## src/rtl/seq_divider_if.sv

```systemverilog
// Request/result bundle for seq_divider; div_err exists only with SEQ_DIVIDER_DIV_ZERO_ERR_EN.
// Combinational wiring only, no latency; start is ignored while busy and the result is not in DONE.
interface seq_divider_if;
  logic        start;
  logic [15:0] dividend;
  logic [7:0]  divisor;
  logic        busy;
  logic        done;
  logic [15:0] quotient;
  logic [7:0]  remainder;
`ifdef SEQ_DIVIDER_DIV_ZERO_ERR_EN
  logic        div_err;
`endif

  modport master (
    output start, dividend, divisor,
`ifdef SEQ_DIVIDER_DIV_ZERO_ERR_EN
    input  div_err,
`endif
    input  busy, done, quotient, remainder
  );

  modport slave (
    input  start, dividend, divisor,
`ifdef SEQ_DIVIDER_DIV_ZERO_ERR_EN
    output div_err,
`endif
    output busy, done, quotient, remainder
  );
endinterface

```

## src/rtl/seq_divider.sv

```systemverilog
// 16/8 unsigned restoring divider, one quotient bit per clock; SEQ_DIVIDER_DIV_ZERO_ERR_EN adds div_err.
// Latency 16 cycles from the accepting edge to the done pulse; one result per 17 cycles.
// Backpressure: start is dropped (not queued) while RUN; a start during DONE is accepted back-to-back.
module seq_divider (
  input  logic       clk,
  input  logic       rst_n,
  seq_divider_if.slave div_if
);
  typedef enum logic [1:0] {IDLE = 2'd0, RUN = 2'd1, DONE = 2'd2} state_t;

  state_t      state_q;
  logic [15:0] q_q;
  logic [7:0]  r_q;      // partial remainder; always < divisor once past the compare, so 8 bits hold it
  logic [7:0]  dvsr_q;
  logic [3:0]  cnt_q;
  logic        busy_q;
  logic        done_q;
  logic [15:0] quot_q;
  logic [7:0]  rem_q;
`ifdef SEQ_DIVIDER_DIV_ZERO_ERR_EN
  logic        err_q;
`else
  logic [7:0]  dvd_lo_q;
`endif

  logic [8:0]  r_shift_d;
  logic        fits_d;
  logic [7:0]  r_d;
  logic [15:0] q_d;
  logic        accept_d;

  always_comb begin
    r_shift_d = {r_q, q_q[15]};
    fits_d    = (r_shift_d >= {1'b0, dvsr_q});
    r_d       = fits_d ? 8'(r_shift_d - {1'b0, dvsr_q}) : r_shift_d[7:0];
    q_d       = {q_q[14:0], fits_d};
    accept_d  = div_if.start && (state_q != RUN);
  end

  always_ff @(posedge clk or negedge rst_n) begin
    if (!rst_n) begin
      state_q  <= IDLE;
      q_q      <= '0;
      r_q      <= '0;
      dvsr_q   <= '0;
      cnt_q    <= '0;
      busy_q   <= 1'b0;
      done_q   <= 1'b0;
      quot_q   <= '0;
      rem_q    <= '0;
`ifdef SEQ_DIVIDER_DIV_ZERO_ERR_EN
      err_q    <= 1'b0;
`else
      dvd_lo_q <= '0;
`endif
    end else begin
      done_q <= 1'b0;
      if (accept_d) begin
        state_q  <= RUN;
        busy_q   <= 1'b1;
        q_q      <= div_if.dividend;
        dvsr_q   <= div_if.divisor;
        r_q      <= '0;
        cnt_q    <= '0;
`ifdef SEQ_DIVIDER_DIV_ZERO_ERR_EN
        err_q    <= 1'b0;
`else
        dvd_lo_q <= div_if.dividend[7:0];
`endif
      end else begin
        unique case (state_q)
          RUN: begin
            q_q   <= q_d;
            r_q   <= r_d;
            cnt_q <= cnt_q + 4'd1;
            if (cnt_q == 4'd15) begin
              state_q <= DONE;
              done_q  <= 1'b1;
              // Divide-by-zero result is pinned here rather than trusted to the datapath
              if (dvsr_q == 8'd0) begin
`ifdef SEQ_DIVIDER_DIV_ZERO_ERR_EN
                quot_q <= '0;
                rem_q  <= '0;
                err_q  <= 1'b1;
`else
                quot_q <= 16'hFFFF;
                rem_q  <= dvd_lo_q;
`endif
              end else begin
                quot_q <= q_d;
                rem_q  <= r_d;
              end
            end
          end
          DONE: begin
            state_q <= IDLE;
            busy_q  <= 1'b0;
          end
          default: ;
        endcase
      end
    end
  end

  assign div_if.busy      = busy_q;
  assign div_if.done      = done_q;
  assign div_if.quotient  = quot_q;
  assign div_if.remainder = rem_q;
`ifdef SEQ_DIVIDER_DIV_ZERO_ERR_EN
  assign div_if.div_err   = err_q;
`endif
endmodule
```

## src/flat_wrapper.sv

```systemverilog
// flat-port wrapper written by rule: the top's interface ports become plain ports
module seq_divider_flat 
  (clk, rst_n, div_if_start, div_if_dividend, div_if_divisor, div_if_busy, div_if_done, div_if_quotient, div_if_remainder);
  seq_divider_if div_if_i ();
  input  logic clk;
  input  logic rst_n;
  input wire logic [$bits(div_if_i.start)-1:0] div_if_start;
  input wire logic [$bits(div_if_i.dividend)-1:0] div_if_dividend;
  input wire logic [$bits(div_if_i.divisor)-1:0] div_if_divisor;
  output wire logic [$bits(div_if_i.busy)-1:0] div_if_busy;
  output wire logic [$bits(div_if_i.done)-1:0] div_if_done;
  output wire logic [$bits(div_if_i.quotient)-1:0] div_if_quotient;
  output wire logic [$bits(div_if_i.remainder)-1:0] div_if_remainder;
  assign div_if_i.start = div_if_start;
  assign div_if_i.dividend = div_if_dividend;
  assign div_if_i.divisor = div_if_divisor;
  assign div_if_busy = div_if_i.busy;
  assign div_if_done = div_if_i.done;
  assign div_if_quotient = div_if_i.quotient;
  assign div_if_remainder = div_if_i.remainder;
  seq_divider u_core (.clk(clk), .rst_n(rst_n), .div_if(div_if_i));
endmodule
```

## config.mk

```make
export PLATFORM = ihp-sg13g2
export DESIGN_NAME = seq_divider_flat
export DESIGN_NICKNAME = d
export VERILOG_FILES = /design/src/rtl/seq_divider_if.sv /design/src/rtl/seq_divider.sv /design/src/flat_wrapper.sv
export SDC_FILE = /design/constraint.sdc
export NUM_CORES = 1
export LEC_CHECK = 0
export ABC_CLOCK_PERIOD_IN_PS = 1300
export BUFFER_PORTS_ARGS = -buffer_cell sg13g2_buf_2
export CAP_MARGIN = 15
export CORE_MARGIN = 22
export CORE_UTILIZATION = 52
export CTS_CLUSTER_DIAMETER = 30
export DETAILED_ROUTE_END_ITERATION = 6
export PLACE_DENSITY = 0.78
export SLEW_MARGIN = 20
export SYNTH_ARGS = -nofsm -noshare
export SYNTH_HDL_FRONTEND = slang
export SYNTH_SLANG_ARGS = --single-unit
```

## constraint.sdc

```tcl
create_clock -name clk -period 1.3 [get_ports clk]
set_input_delay 0 -clock clk [delete_from_list [all_inputs] [get_ports clk]]
set_output_delay 0 -clock clk [all_outputs]
set_load 0.02 [all_outputs]
```

======== Word-level counts from Yosys, hierarchy flattened ========
Index checks and enable logic that the tools add are counted.
storage, ports and cells
  logic and storage cells ................. 43
  register bits after elaboration ......... 72
  output and inout port bits .............. 26
operators by class
  order comparisons ....................... 1
  reductions and logical operators ........ 7
  equality and inequality tests ........... 5
  muxes and demuxes ....................... 17
  bitwise logic cells ..................... 1
  $add $sub $neg .......................... 2
operators by type and width
  cell                                            count
  two-way mux 16 bit                              3
  two-way mux 8 bit                               4
  greater-or-equal comparator 9 x 8 -> 1 bit      1
  zero test 8 bit                                 1
  two-way mux 4 bit                               2
  subtractor 8 bit                                1
  two-way mux 1 bit                               5
  adder 4 x 1 -> 4 bit (second input constant)    1
  == test 4 bit (second input constant)           1
  two-way mux 2 bit                               2
  one-hot mux 2 bit (2 select lines)              1
  nonzero test 2 bit                              2
  != test 3 x 1 -> 1 bit (second input constant)  1
  AND reduction 3 bit                             1
  nonzero test 3 bit                              1
  == test 2 x 1 -> 1 bit (second input constant)  1
  == test 2 bit (second input constant)           1
  != test 2 x 1 -> 1 bit (second input constant)  1
  AND reduction 2 bit                             1
  logical AND 1 bit                               1
  inverter 1 bit                                  1

======== Longest topological paths before layout ========
Gate-level depths: netlist of the first run.
  word-level depth ........................ 4
  depth in mapped cells ................... 9
  depth with buffers taken out ............ 8

======== Worst setup path before layout of the first run ========
No wires, ideal clock.
  kind .................................... reg-to-reg
  start ................................... reg u_core.r_q[0]
  end ..................................... reg u_core.rem_q[6], in the netlist u_core.div_if.remainder[6]
  data arrival time ....................... 1.263 ns
  cell stages (with the launch flop) ...... 8
  library setup time ...................... 0.133 ns
  setup slack ............................. -0.096 ns
  required time ........................... 1.167 ns
  period minus slack after synthesis ...... 1.396 ns
  cells stage by stage .................... dfrbpq_1 > nand2b_1 > a21o_2 > a221oi_1 > or4_2 > a221oi_1 > or4_1 > nand4_1
between the ends
  word-level cells in the longest chain between the ends .. 3
  elaborated cells between the ends (all ways) .. 4
  those cells by class .................... add/sub: 1; order compare: 1; mux: 2
RTL lines
  what                                                                            line                                  text
  start: declaration                                                              seq_divider.sv:13                     logic [7:0] r_q;
  start signal: assignment                                                        seq_divider.sv:74                     r_q <= r_d;
  subtractor 8 bit or greater-or-equal comparator 9 x 8 -> 1 bit (tied branches)  seq_divider.sv:35, seq_divider.sv:34
  two-way mux 8 bit *                                                             seq_divider.sv:35                     r_d = fits_d ? 8'(r_shift_d - {1'b0, dvsr_q}) : r_shift_d[7:0];
  two-way mux 8 bit *                                                             seq_divider.sv:80                     if (dvsr_q == 8'd0) begin
  end signal: assignment                                                          seq_divider.sv:87                     rem_q <= dvd_lo_q;
  end signal: assignment                                                          seq_divider.sv:91                     rem_q <= r_d;
  end: declaration                                                                seq_divider.sv:19                     logic [7:0] rem_q;
Every way passes the cells marked *; elsewhere a longest branch is shown, timed or not.
A chain may end at the register's enable or synchronous reset.

======== Worst setup path after layout of the first run ========
  start ................................... reg u_core.r_q[3]
  end ..................................... reg u_core.rem_q[5], in the netlist u_core.div_if.remainder[5]
The elaborated chain is that of the path after synthesis.

==> results of run 1 <==
-- flip-flops by register name, summed over array words and instances (netlist names) --
| signal | count |
|---|---|
| u_core.div_if.busy | 1 |
| u_core.div_if.remainder | 8 |
| u_core.dvd_lo_q | 8 |
| u_core.cnt_q | 4 |
| u_core.state_q | 2 |
| u_core.div_if.done | 1 |
| u_core.r_q | 8 |
| u_core.dvsr_q | 8 |
| u_core.div_if.quotient | 16 |
| u_core.q_q | 16 |
-- cell type report --
class                           instances  area (um2)
Sequential cell                        72        3540
Inverter                               31         169
Clock inverter                          8        43.5
Clock buffer                           24         443
Fill cell                             628        4070
Multi-Input combinational cell        288        3010
Timing Repair Buffer                  181        1740
-- cell usage in the layout, fill, tap and decap left out, types with 20 or more instances in the layout --
cell type / instances
o21ai_1: 71
a21oi_1: 24
dfrbpq_1: 67
inv_1: 39
mux2_1: 20
nand2_1: 36
dlygate4sd3_1: 26
nor2b_1: 22
buf_2: 78
buf_1: 80
-- metal layers --
layer   global-route usage, %  vias to the layer above  wire length [um]
Metal4                  0.197                        0               498
Metal2                   21.2                     1603              8050
Metal5                      0                        -                 0
Metal1                      -                     1870                 -
Metal3                   11.2                      102              5700
-- synth_stat cells --
cell type,number
o21ai_1,71
and2_1,8
and4_1,1
nor4_1,3
a221oi_1,5
a21oi_2,1
nand2b_2,1
or4_2,6
a21o_1,6
a21o_2,1
dfrbpq_1,72
nor2b_1,23
nand2_1,38
nor3_1,4
nand3b_1,7
or3_2,2
mux2_1,20
a22oi_1,1
nand2b_1,9
xnor2_1,3
and3_1,1
xor2_1,2
or2_1,1
or4_1,11
nand4_1,8
buf_2,2
a21oi_1,25
nand3_1,14
buf_8,2
inv_1,31
buf_1,21
nor2_1,16
-- path summary, 6_finish.rpt --
| kind | cells after the start | endpoint | from | slack (ns) |
|---|---|---|---|---|
| setup / recovery | 9 | u_core.div_if.remainder[5] | u_core.r_q[3] | -0.13 |
| hold / removal | 3 | u_core.dvsr_q[5] | div_if_divisor[5] | 0.22 |
| setup reg to reg | 9 | u_core.div_if.remainder[5] | u_core.r_q[3] | -0.13 |
| hold reg to reg | 2 | u_core.div_if.quotient[8] | u_core.div_if.quotient[8] | 0.29 |
| max in group asynchronous | 4 | u_core.div_if.quotient[4] | rst_n | 0.58 |
| min in group asynchronous | 2 | u_core.div_if.quotient[0] | rst_n | 0.24 |
-- what timing repair did --
action | 4_1_cts | 5_1_grt
hold buffers | 26 | 0
pin swaps | 17 | 22
setup buffers | 7 | 7
setup endpoints to repair | 18 | 33
gates cloned | 0 | 0
endpoints found under the hold margin | 35 | 0
resized for setup | 3 | 23
-- power groups by stage --
stage | logic (uW) | clock network [uW] | registers, uW
after floorplan | 2500 | 0 | 5100
after global placement | 3750 | 0 | 4920
after detailed placement | 3910 | 0 | 4950
after CTS | 4050 | 1660 | 4930
after global routing | 4730 | 1760 | 5030
final | 4300 | 1640 | 4940
-- worst reg2reg max path, stage delays in order (launching register included) --
cell and delay, ns:
dfrbpq_2 0.20, buf_1 0.09, nand2b_2 0.11, buf_1 0.08, nor2b_1 0.14, a21oi_1 0.08
and3_1 0.11, mux2_1 0.12, a221oi_1 0.22, a21o_1 0.16
-- kinds of logic (layout without fill, tap and decap cells) --
| group | after synthesis | in the layout | synth area share (%) |
|---|---|---|---|
| and+or+nand+nor | 153 | 153 | 21.3 |
| AOI/OAI and AO/OA | 110 | 110 | 15.4 |
| DFF | 72 | 72 | 51.3 |
| buffers and inverters | 56 | 244 | 5.62 |
| muxes | 20 | 20 | 5.28 |
| xor gates and xnor gates | 5 | 5 | 1.06 |
-- metrics by stage --
stage          setup slack, ns  area [um2]
2_1_floorplan          -0.0720        6910
3_3_place_gp           -0.0881        7850
6_report                -0.128        8940
3_5_place_dp            -0.144        7850
4_1_cts                 -0.111        8810
5_1_grt                 -0.239        8940
==> results.sh, run 1 <==
export IMPL_skew_ns=0.0102
export IMPL_ant_nets=0
export IMPL_p_int_uw=7580
export IMPL_seq_area_frac_synth_pct=51.3
export IMPL_holdWs_ns=0.217
export IMPL_nNetsFinal=618
export IMPL_cts_made_buffers=17
export IMPL_crit_top_cell="buf_1"
export IMPL_failed_checks="fanout limit, setup timing"
export IMPL_fp_dieW_um=159
export IMPL_cp_max_fo=3
export IMPL_pwr_share_clk_pct=15.1
export IMPL_rsz0062_at_grt="true"
export IMPL_track_usage_pct=7.82
export IMPL_antenna_found_initial=0
export IMPL_synth_distinct_cells=32
export IMPL_finalMaxSlewViolations=0
export IMPL_cp_end_kind="flop"
export IMPL_crit_required_ns=1.52
export IMPL_cpLargestDelayFamily="compound AO/OA/AOI/OAI gates"
export IMPL_syn_area_mm2=0.00687
export IMPL_fmax_ghz=0.700
export IMPL_cp_buffers_inverters=2
export IMPL_period_minus_slack_ns=1.43
export IMPL_worst_pin_slew_ns=0.261
export IMPL_port_buffers=52
export IMPL_syn_to_final_growth_pct=30.0
export IMPL_setup_viol=18
export IMPL_synth_fp_nets=443
export IMPL_power_density_mw_per_mm2=1220
export IMPL_path_clk_slew_ns=0.04
export IMPL_coreArea_mm2=0.0130
export IMPL_drtIter0Drc=217
export IMPL_wirelength_um=14200
export IMPL_die_area_mm2=0.0253
export IMPL_clockRootBuffer="buf_4"
export IMPL_max_slew_margin_rel_pct=89.6
export IMPL_yosysWarningCount=1
export IMPL_hold_viol=0
export IMPL_clockBufferDepth=2
export IMPL_seqPwrFrac_pct=45.4
export IMPL_synth_seq_cells=72
export IMPL_drive_gt1_share_pct=20.5
export IMPL_min_path_type="input port to flop"
export IMPL_rows=30
export IMPL_synth_top_cell_by_area="dfrbpq_1"
export IMPL_drv_fanout=1
export IMPL_postLayoutCoreUtil_pct=68.7
export IMPL_vias=3575
export IMPL_gp_congestion=0.501
export IMPL_grt_pass1_wl_um=23000
export IMPL_numClockSinks=72
export IMPL_synth_area_top_cells="dfrbpq_1, o21ai_1, mux2_1"
export IMPL_dpl_cell_count=535
export IMPL_fin_total_pwr_uw=10900
export IMPL_ir_drop_uv=14100
export IMPL_p_switching_uw=3310
export IMPL_run_status="finished, violations left"
export IMPL_cts_tree="done"
export IMPL_fp_dieH_um=159
export IMPL_io_pin_count=53
export IMPL_finalNonFillerCells=604
export IMPL_num_antenna_cells=0
export IMPL_startpoint_type="flop"
export IMPL_synth_top_cell_area_share_pct=51.3
export IMPL_syn_avg_cell_area_um2=16.5
export IMPL_power_frac_comb_pct=39.5
export IMPL_netlist_instances=416
export IMPL_htree_levels=4
export IMPL_avgViaCountPerCell=5.92
export IMPL_drv_cap=0
export IMPL_drc=0
export IMPL_finalSetupTns_ns=-1.45
export IMPL_grt_max_degree=17
export IMPL_p_leak_uw=0.319
export IMPL_first_pass_iters=4
export IMPL_overflow=0
export IMPL_cpMaxStageDelayCell="a221oi_1"
export IMPL_wl_per_cell_um=23.6
export IMPL_swShare_pct=30.4
export IMPL_clk_latency_ns=0.34
export IMPL_worstPathCellList="buf_1, nand2b_2, buf_1, nor2b_1, a21oi_1, and3_1, mux2_1, a221oi_1, a21o_1"
export IMPL_setup_ws_ns=-0.128
export IMPL_num_tap_cells=0
export IMPL_finalCritPeriodShare_pct=110
export IMPL_initial_core_util_pct=52.8
export IMPL_cp_arrival_ns=1.65
export IMPL_critPathMaxStageDelay_ns=0.22
export IMPL_grt_pass1_vias=3636
export IMPL_dpl_hpwl_um=10600
export IMPL_critPathKind="flop to flop"
Power figures use the tool's default switching activity.
==> run 2, diff against run 1 <==
PLACE_DENSITY = 0.89   (was 0.78)
==> run 2 against run 1 <==
Final cell count increased by 2.3%. Sequential cell count unchanged. Largest cell class unchanged. Total power increased by 9.9%. Combinational power increased by 21%. Clock power increased by 4%. Critical path depth decreased by 1. Fmax decreased by 11%. First-iteration DRC count increased by 120%. Highest routed layer is now Metal5. The run still ends with fanout limit, setup timing unresolved.
==> results.sh, run 2 (synthesis results as in run 1) <==
export IMPL_cp_end_kind="flop"
export IMPL_hold_viol=0
export IMPL_vias=4474
export IMPL_wirelength_um=19800
export IMPL_gp_congestion=0.503
export IMPL_drtIter0Drc=472
export IMPL_failed_checks="fanout limit, setup timing"
export IMPL_drc=0
export IMPL_path_clk_slew_ns=0.04
export IMPL_fmax_ghz=0.623
export IMPL_r2r_end="u_core.r_q[5]"
export IMPL_drv_cap=0
export IMPL_grt_pass1_wl_um=27000
export IMPL_p_leak_uw=0.327
export IMPL_cts_made_buffers=17
export IMPL_r2r_cells=8
export IMPL_rows=30
export IMPL_num_antenna_cells=0
export IMPL_hp_start="div_if_divisor[7]"
export IMPL_finalNonFillerCells=618
export IMPL_min_path_type="input port to flop"
export IMPL_ff_latch_area_mm2=0.00354
export IMPL_post_place_ws_ns=-0.336
export IMPL_grt_pass1_vias=3992
export IMPL_initial_core_util_pct=52.8
export IMPL_nNetsFinal=632
export IMPL_setup_ws_ns=-0.305
export IMPL_run_status="finished, violations left"
export IMPL_p_int_uw=7960
export IMPL_r2r_slack_ns=-0.31
export IMPL_syn_to_final_growth_pct=33.2
export IMPL_critPathKind="flop to flop"
export IMPL_avgViaCountPerCell=7.24
export IMPL_power_frac_comb_pct=43.5
export IMPL_cpMaxStageDelayCell="a221oi_1"
export IMPL_track_usage_pct=9.32
export IMPL_ant_nets=0
export IMPL_pwr_share_clk_pct=14.3
export IMPL_rsz0062_at_grt="true"
export IMPL_critPathMaxStageDelay_ns=0.25
export IMPL_clockBufferDepth=2
export IMPL_seqPwrFrac_pct=42.2
export IMPL_endpoint="u_core.r_q[5]"
export IMPL_die_area_mm2=0.0253
export IMPL_clockRootBuffer="buf_4"
export IMPL_grt_max_degree=17
export IMPL_crit_required_ns=1.51
export IMPL_power_density_mw_per_mm2=1310
export IMPL_htree_levels=4
export IMPL_numClockSinks=72
export IMPL_io_pin_count=53
export IMPL_p_switching_uw=4000
export IMPL_cp_max_fo=3
export IMPL_swShare_pct=33.5
export IMPL_first_pass_iters=5
export IMPL_period_minus_slack_ns=1.61
export IMPL_wl_per_cell_um=32.1
export IMPL_dpl_cell_count=542
export IMPL_fp_dieW_um=159
export IMPL_antenna_found_initial=0
export IMPL_worstPathCellList="buf_1, nand2b_1, nand2_1, or4_2, and3_1, mux2_1, a221oi_1, a21o_1"
export IMPL_cp_startpoint="u_core.r_q[3]"
export IMPL_max_slew_margin_rel_pct=88.5
export IMPL_rr_startpoint="u_core.r_q[3]"
export IMPL_finalCritPeriodShare_pct=123
export IMPL_ir_drop_uv=23800
export IMPL_setup_viol=18
export IMPL_final_common_cell="buf_1"
export IMPL_finalSetupTns_ns=-4.00
export IMPL_num_tap_cells=0
export IMPL_layout_common_cells="buf_1, o21ai_1, dfrbpq_1"
export IMPL_skew_ns=0.00697
export IMPL_startpoint_type="flop"
export IMPL_multi_input_area_mm2=0.00300
export IMPL_drive_gt1_share_pct=19.4
export IMPL_overflow=0
export IMPL_dpl_hpwl_um=11000
export IMPL_drv_fanout=1
export IMPL_coreArea_mm2=0.0130
export IMPL_cp_buffers_inverters=1
export IMPL_fillers=521
export IMPL_cpLargestDelayFamily="simple AND/OR/NAND/NOR gates"
export IMPL_clk_latency_ns=0.34
export IMPL_worst_pin_slew_ns=0.288
export IMPL_worstSetupPathDepth=8
export IMPL_fp_dieH_um=159
export IMPL_finalMaxSlewViolations=0
export IMPL_port_buffers=52
export IMPL_holdWs_ns=0.220
export IMPL_fin_total_pwr_uw=12000
export IMPL_cts_tree="done"
export IMPL_cp_arrival_ns=1.82
[run 2: area by class of cell]
class	instances	share of cell area, %
clock buffers	24	4.84
clock inverters	8	0.476
inverters	31	1.84
multi-input cells	288	32.8
repair buffers	195	21.4
flip-flops and latches	72	38.7
[run 2: what timing repair did]
item / in CTS / in global routing
hold buffers: 27 / 0
setup endpoints to repair: 31 / 34
cloned: 0 / 0
gates resized for setup: 13 / 26
setup buffers: 9 / 9
pin swaps: 15 / 22
endpoints found under the hold margin: 37 / 0
[run 2: power groups by stage]
stage	Combinational, uW	Sequential [uW]	Clock [uW]
2_1_floorplan	2500	5100	0
3_3_place_gp	3830	4930	0
3_5_place_dp	4040	4980	0
4_1_cts	4590	4960	1660
5_1_grt	5550	5100	1800
6_report	5210	5040	1710
[run 2: worst min-delay path by stage]
stage,cells after the start,end
2_1_floorplan,0,u_core.cnt_q[0]
3_3_place_gp,2,u_core.dvsr_q[2]
5_1_grt,3,u_core.dvsr_q[1]
4_1_cts,3,u_core.dvsr_q[5]
3_5_place_dp,2,u_core.dvsr_q[2]
6_report,3,u_core.dvsr_q[7]
[run 2: worst reg2reg max path, delay by kind of cell, from the launching register on]
kind / cells / stage delay (ns)
AOI/OAI and AO/OA: 2 / 0.44
DFF: 1 / 0.21
muxes: 1 / 0.13
buffers and inverters: 1 / 0.11
and+or+nand+nor: 4 / 0.59
[run 2: routing by layer]
metal | wire length, um | share of wire, % | track usage [%]
Metal3 | 7360 | 37 | 12.0
Metal2 | 9210 | 46 | 25.6
Metal4 | 3200 | 16 | 1.68
Metal5 | 51 | 0.26 | 0
[run 2: metrics by stage]
step	area, um2	util, %
2_1_floorplan	6910	-
3_3_place_gp	7900	60.7
3_5_place_dp	7910	60.8
4_1_cts	9000	69.2
5_1_grt	9150	70.3
6_report	9150	70.3
==> run 3, diff against run 2 <==
BUFFER_PORTS_ARGS = unset   (was -buffer_cell sg13g2_buf_2)
CORE_UTILIZATION = 56   (was 52)
DONT_BUFFER_PORTS = 1   (was unset)
SETUP_SLACK_MARGIN = 0.02   (was unset)
SLEW_MARGIN = 25   (was 20)
==> run 3 against run 2 <==
The run still ends with fanout limit, setup timing unresolved. Via count decreased by 9.2%. Clock skew rose by 0.0025 ns. Non-clock buffer count shrank 59. Sequential power is 5.0% higher. Critical endpoint is now u_core.div_if.remainder[0]. Largest cell class unchanged.
==> results.sh, run 3 (synthesis results as in run 1) <==
export IMPL_p_leak_uw=0.297
export IMPL_cp_end_kind="flop"
export IMPL_top_usage_layer="Metal2"
export IMPL_crit_top_cell="buf_2"
export IMPL_worst_pin_slew_ns=0.314
export IMPL_num_tap_cells=0
export IMPL_die_area_mm2=0.0240
export IMPL_overflow=0
export IMPL_failed_checks="fanout limit, setup timing"
export IMPL_num_antenna_cells=0
export IMPL_track_usage_pct=9.57
export IMPL_cp_max_fo=4
export IMPL_startpoint_type="flop"
export IMPL_ff_latch_area_mm2=0.00354
export IMPL_numClockSinks=72
export IMPL_cp_buffers_inverters=4
export IMPL_io_pin_count=53
export IMPL_critPathKind="flop to flop"
export IMPL_drive_gt1_share_pct=13.1
export IMPL_run_status="finished, violations left"
export IMPL_cp_arrival_ns=1.85
export IMPL_max_slew_margin_rel_pct=87.5
export IMPL_holdWs_ns=0.0887
export IMPL_initial_core_util_pct=56.8
export IMPL_fillers=459
export IMPL_grt_max_degree=73
export IMPL_dpl_hpwl_um=10000
export IMPL_antenna_found_initial=0
export IMPL_cpMaxStageDelayCell="dfrbpq_2"
export IMPL_gp_congestion=0.508
export IMPL_cpLargestDelayFamily="compound AO/OA/AOI/OAI gates"
export IMPL_critPathMaxStageDelay_ns=0.18
export IMPL_cts_made_buffers=17
export IMPL_finalMaxSlewViolations=0
export IMPL_min_path_type="input port to flop"
export IMPL_grt_pass1_wl_um=25500
export IMPL_ir_drop_uv=10800
export IMPL_period_minus_slack_ns=1.67
export IMPL_crit_required_ns=1.48
export IMPL_path_clk_slew_ns=0.04
export IMPL_fp_dieH_um=155
export IMPL_wl_per_cell_um=32.8
export IMPL_finalCritPeriodShare_pct=129
export IMPL_drv_fanout=2
export IMPL_cts_tree="done"
export IMPL_layout_common_cells="buf_1, o21ai_1, dfrbpq_1"
export IMPL_finalNonFillerCells=559
export IMPL_drtIter0Drc=370
export IMPL_rows=29
export IMPL_ant_nets=0
export IMPL_multi_input_area_mm2=0.00300
export IMPL_coreArea_mm2=0.0121
export IMPL_fp_dieW_um=155
export IMPL_port_buffers=0
export IMPL_avgViaCountPerCell=7.27
export IMPL_power_density_mw_per_mm2=1320
export IMPL_worstPathCellList="nand2b_2, a21o_2, buf_8, a221oi_1, buf_2, nor4_2, a21oi_2, buf_2, buf_1, or4_2, nand4_1"
export IMPL_dpl_cell_count=470
export IMPL_use_metal3_pct=12.9
export IMPL_drc=0
export IMPL_wirelength_um=18300
export IMPL_grt_util_metal2_pct=25.3
export IMPL_clk_latency_ns=0.34
export IMPL_htree_levels=4
export IMPL_setup_viol=24
export IMPL_nNetsFinal=573
export IMPL_final_common_cell="buf_1"
export IMPL_finalSetupTns_ns=-5.18
export IMPL_grt_use_metal4_pct=1.85
export IMPL_vias=4063
export IMPL_syn_to_final_growth_pct=26.4
export IMPL_grt_pass1_vias=3686
export IMPL_hold_viol=0
export IMPL_rsz0062_at_grt="true"
export IMPL_setup_ws_ns=-0.371
export IMPL_skew_ns=0.00944
export IMPL_clockRootBuffer="buf_4"
export IMPL_drv_cap=0
export IMPL_fmax_ghz=0.598
export IMPL_first_pass_iters=5
export IMPL_clockBufferDepth=2
[run 3: changes by cell type in the layout (fill, tap and decap cells not counted), sizes merged]
cell,change
buf,-69
dlygate4sd3,+10
[run 3: cell type report]
| class | instances | share of cell area [%] |
|---|---|---|
| timing repair buffer | 136 | 17.2 |
| sequential | 72 | 40.7 |
| clock inverter | 8 | 0.501 |
| inverter | 31 | 1.96 |
| multi-input combinational | 288 | 34.5 |
| clock buffer | 24 | 5.10 |
[run 3: metrics by stage]
stage               total power [uW]  cell area (um2)  utilization [%]  worst slack [ns]
global route                   12000             8690             71.8            -0.447
CTS                            10700             8460             69.9            -0.130
finish                         11500             8690             71.8            -0.371
global placement                8470             7310             60.4            -0.168
detailed placement              8700             7310             60.4            -0.231
floorplan                       7610             6910                -           -0.0714
[run 3: worst paths after layout]
kind,from,endpoint,slack (ns),depth (start not counted)
setup / recovery,u_core.q_q[15],u_core.div_if.remainder[0],-0.37,11
hold / removal,div_if_start,u_core.dvd_lo_q[6],0.09,3
setup reg to reg,u_core.q_q[15],u_core.div_if.remainder[0],-0.37,11
hold reg to reg,u_core.q_q[5],u_core.q_q[6],0.30,2
max in group asynchronous,rst_n,u_core.dvd_lo_q[7],0.88,2
min in group asynchronous,rst_n,u_core.dvsr_q[1],0.37,2
[run 3: worst min-delay path, delay by kind of cell]
family | cells | cell delay, ns
AND/OR/NAND/NOR | 1 | 0.06
multiplexers | 1 | 0.16
buffers and inverters | 1 | 0.17
[run 3: report_power, final]
| part | internal, uW | total, uW | switching (uW) |
|---|---|---|---|
| Sequential | 4520 | 5290 | 766 |
| Combinational | 2110 | 4480 | 2370 |
| Clock | 1010 | 1700 | 694 |
[run 3: routing by layer]
| metal | routed length [um] | up-vias |
|---|---|---|
| Metal2 | 8600 | 1890 |
| Metal5 | 147 | - |
| Metal3 | 6900 | 377 |
| Metal1 | - | 1781 |
| Metal4 | 2660 | 15 |
[run 3: repair_timing]
action / 4_1_cts / 5_1_grt
hold endpoints to repair: 117 / 72
endpoints found under the setup margin: 33 / 33
hold buffers: 36 / 2
gates cloned: 0 / 0
setup buffers: 6 / 11
gates resized for setup: 7 / 20
pin swaps: 14 / 21
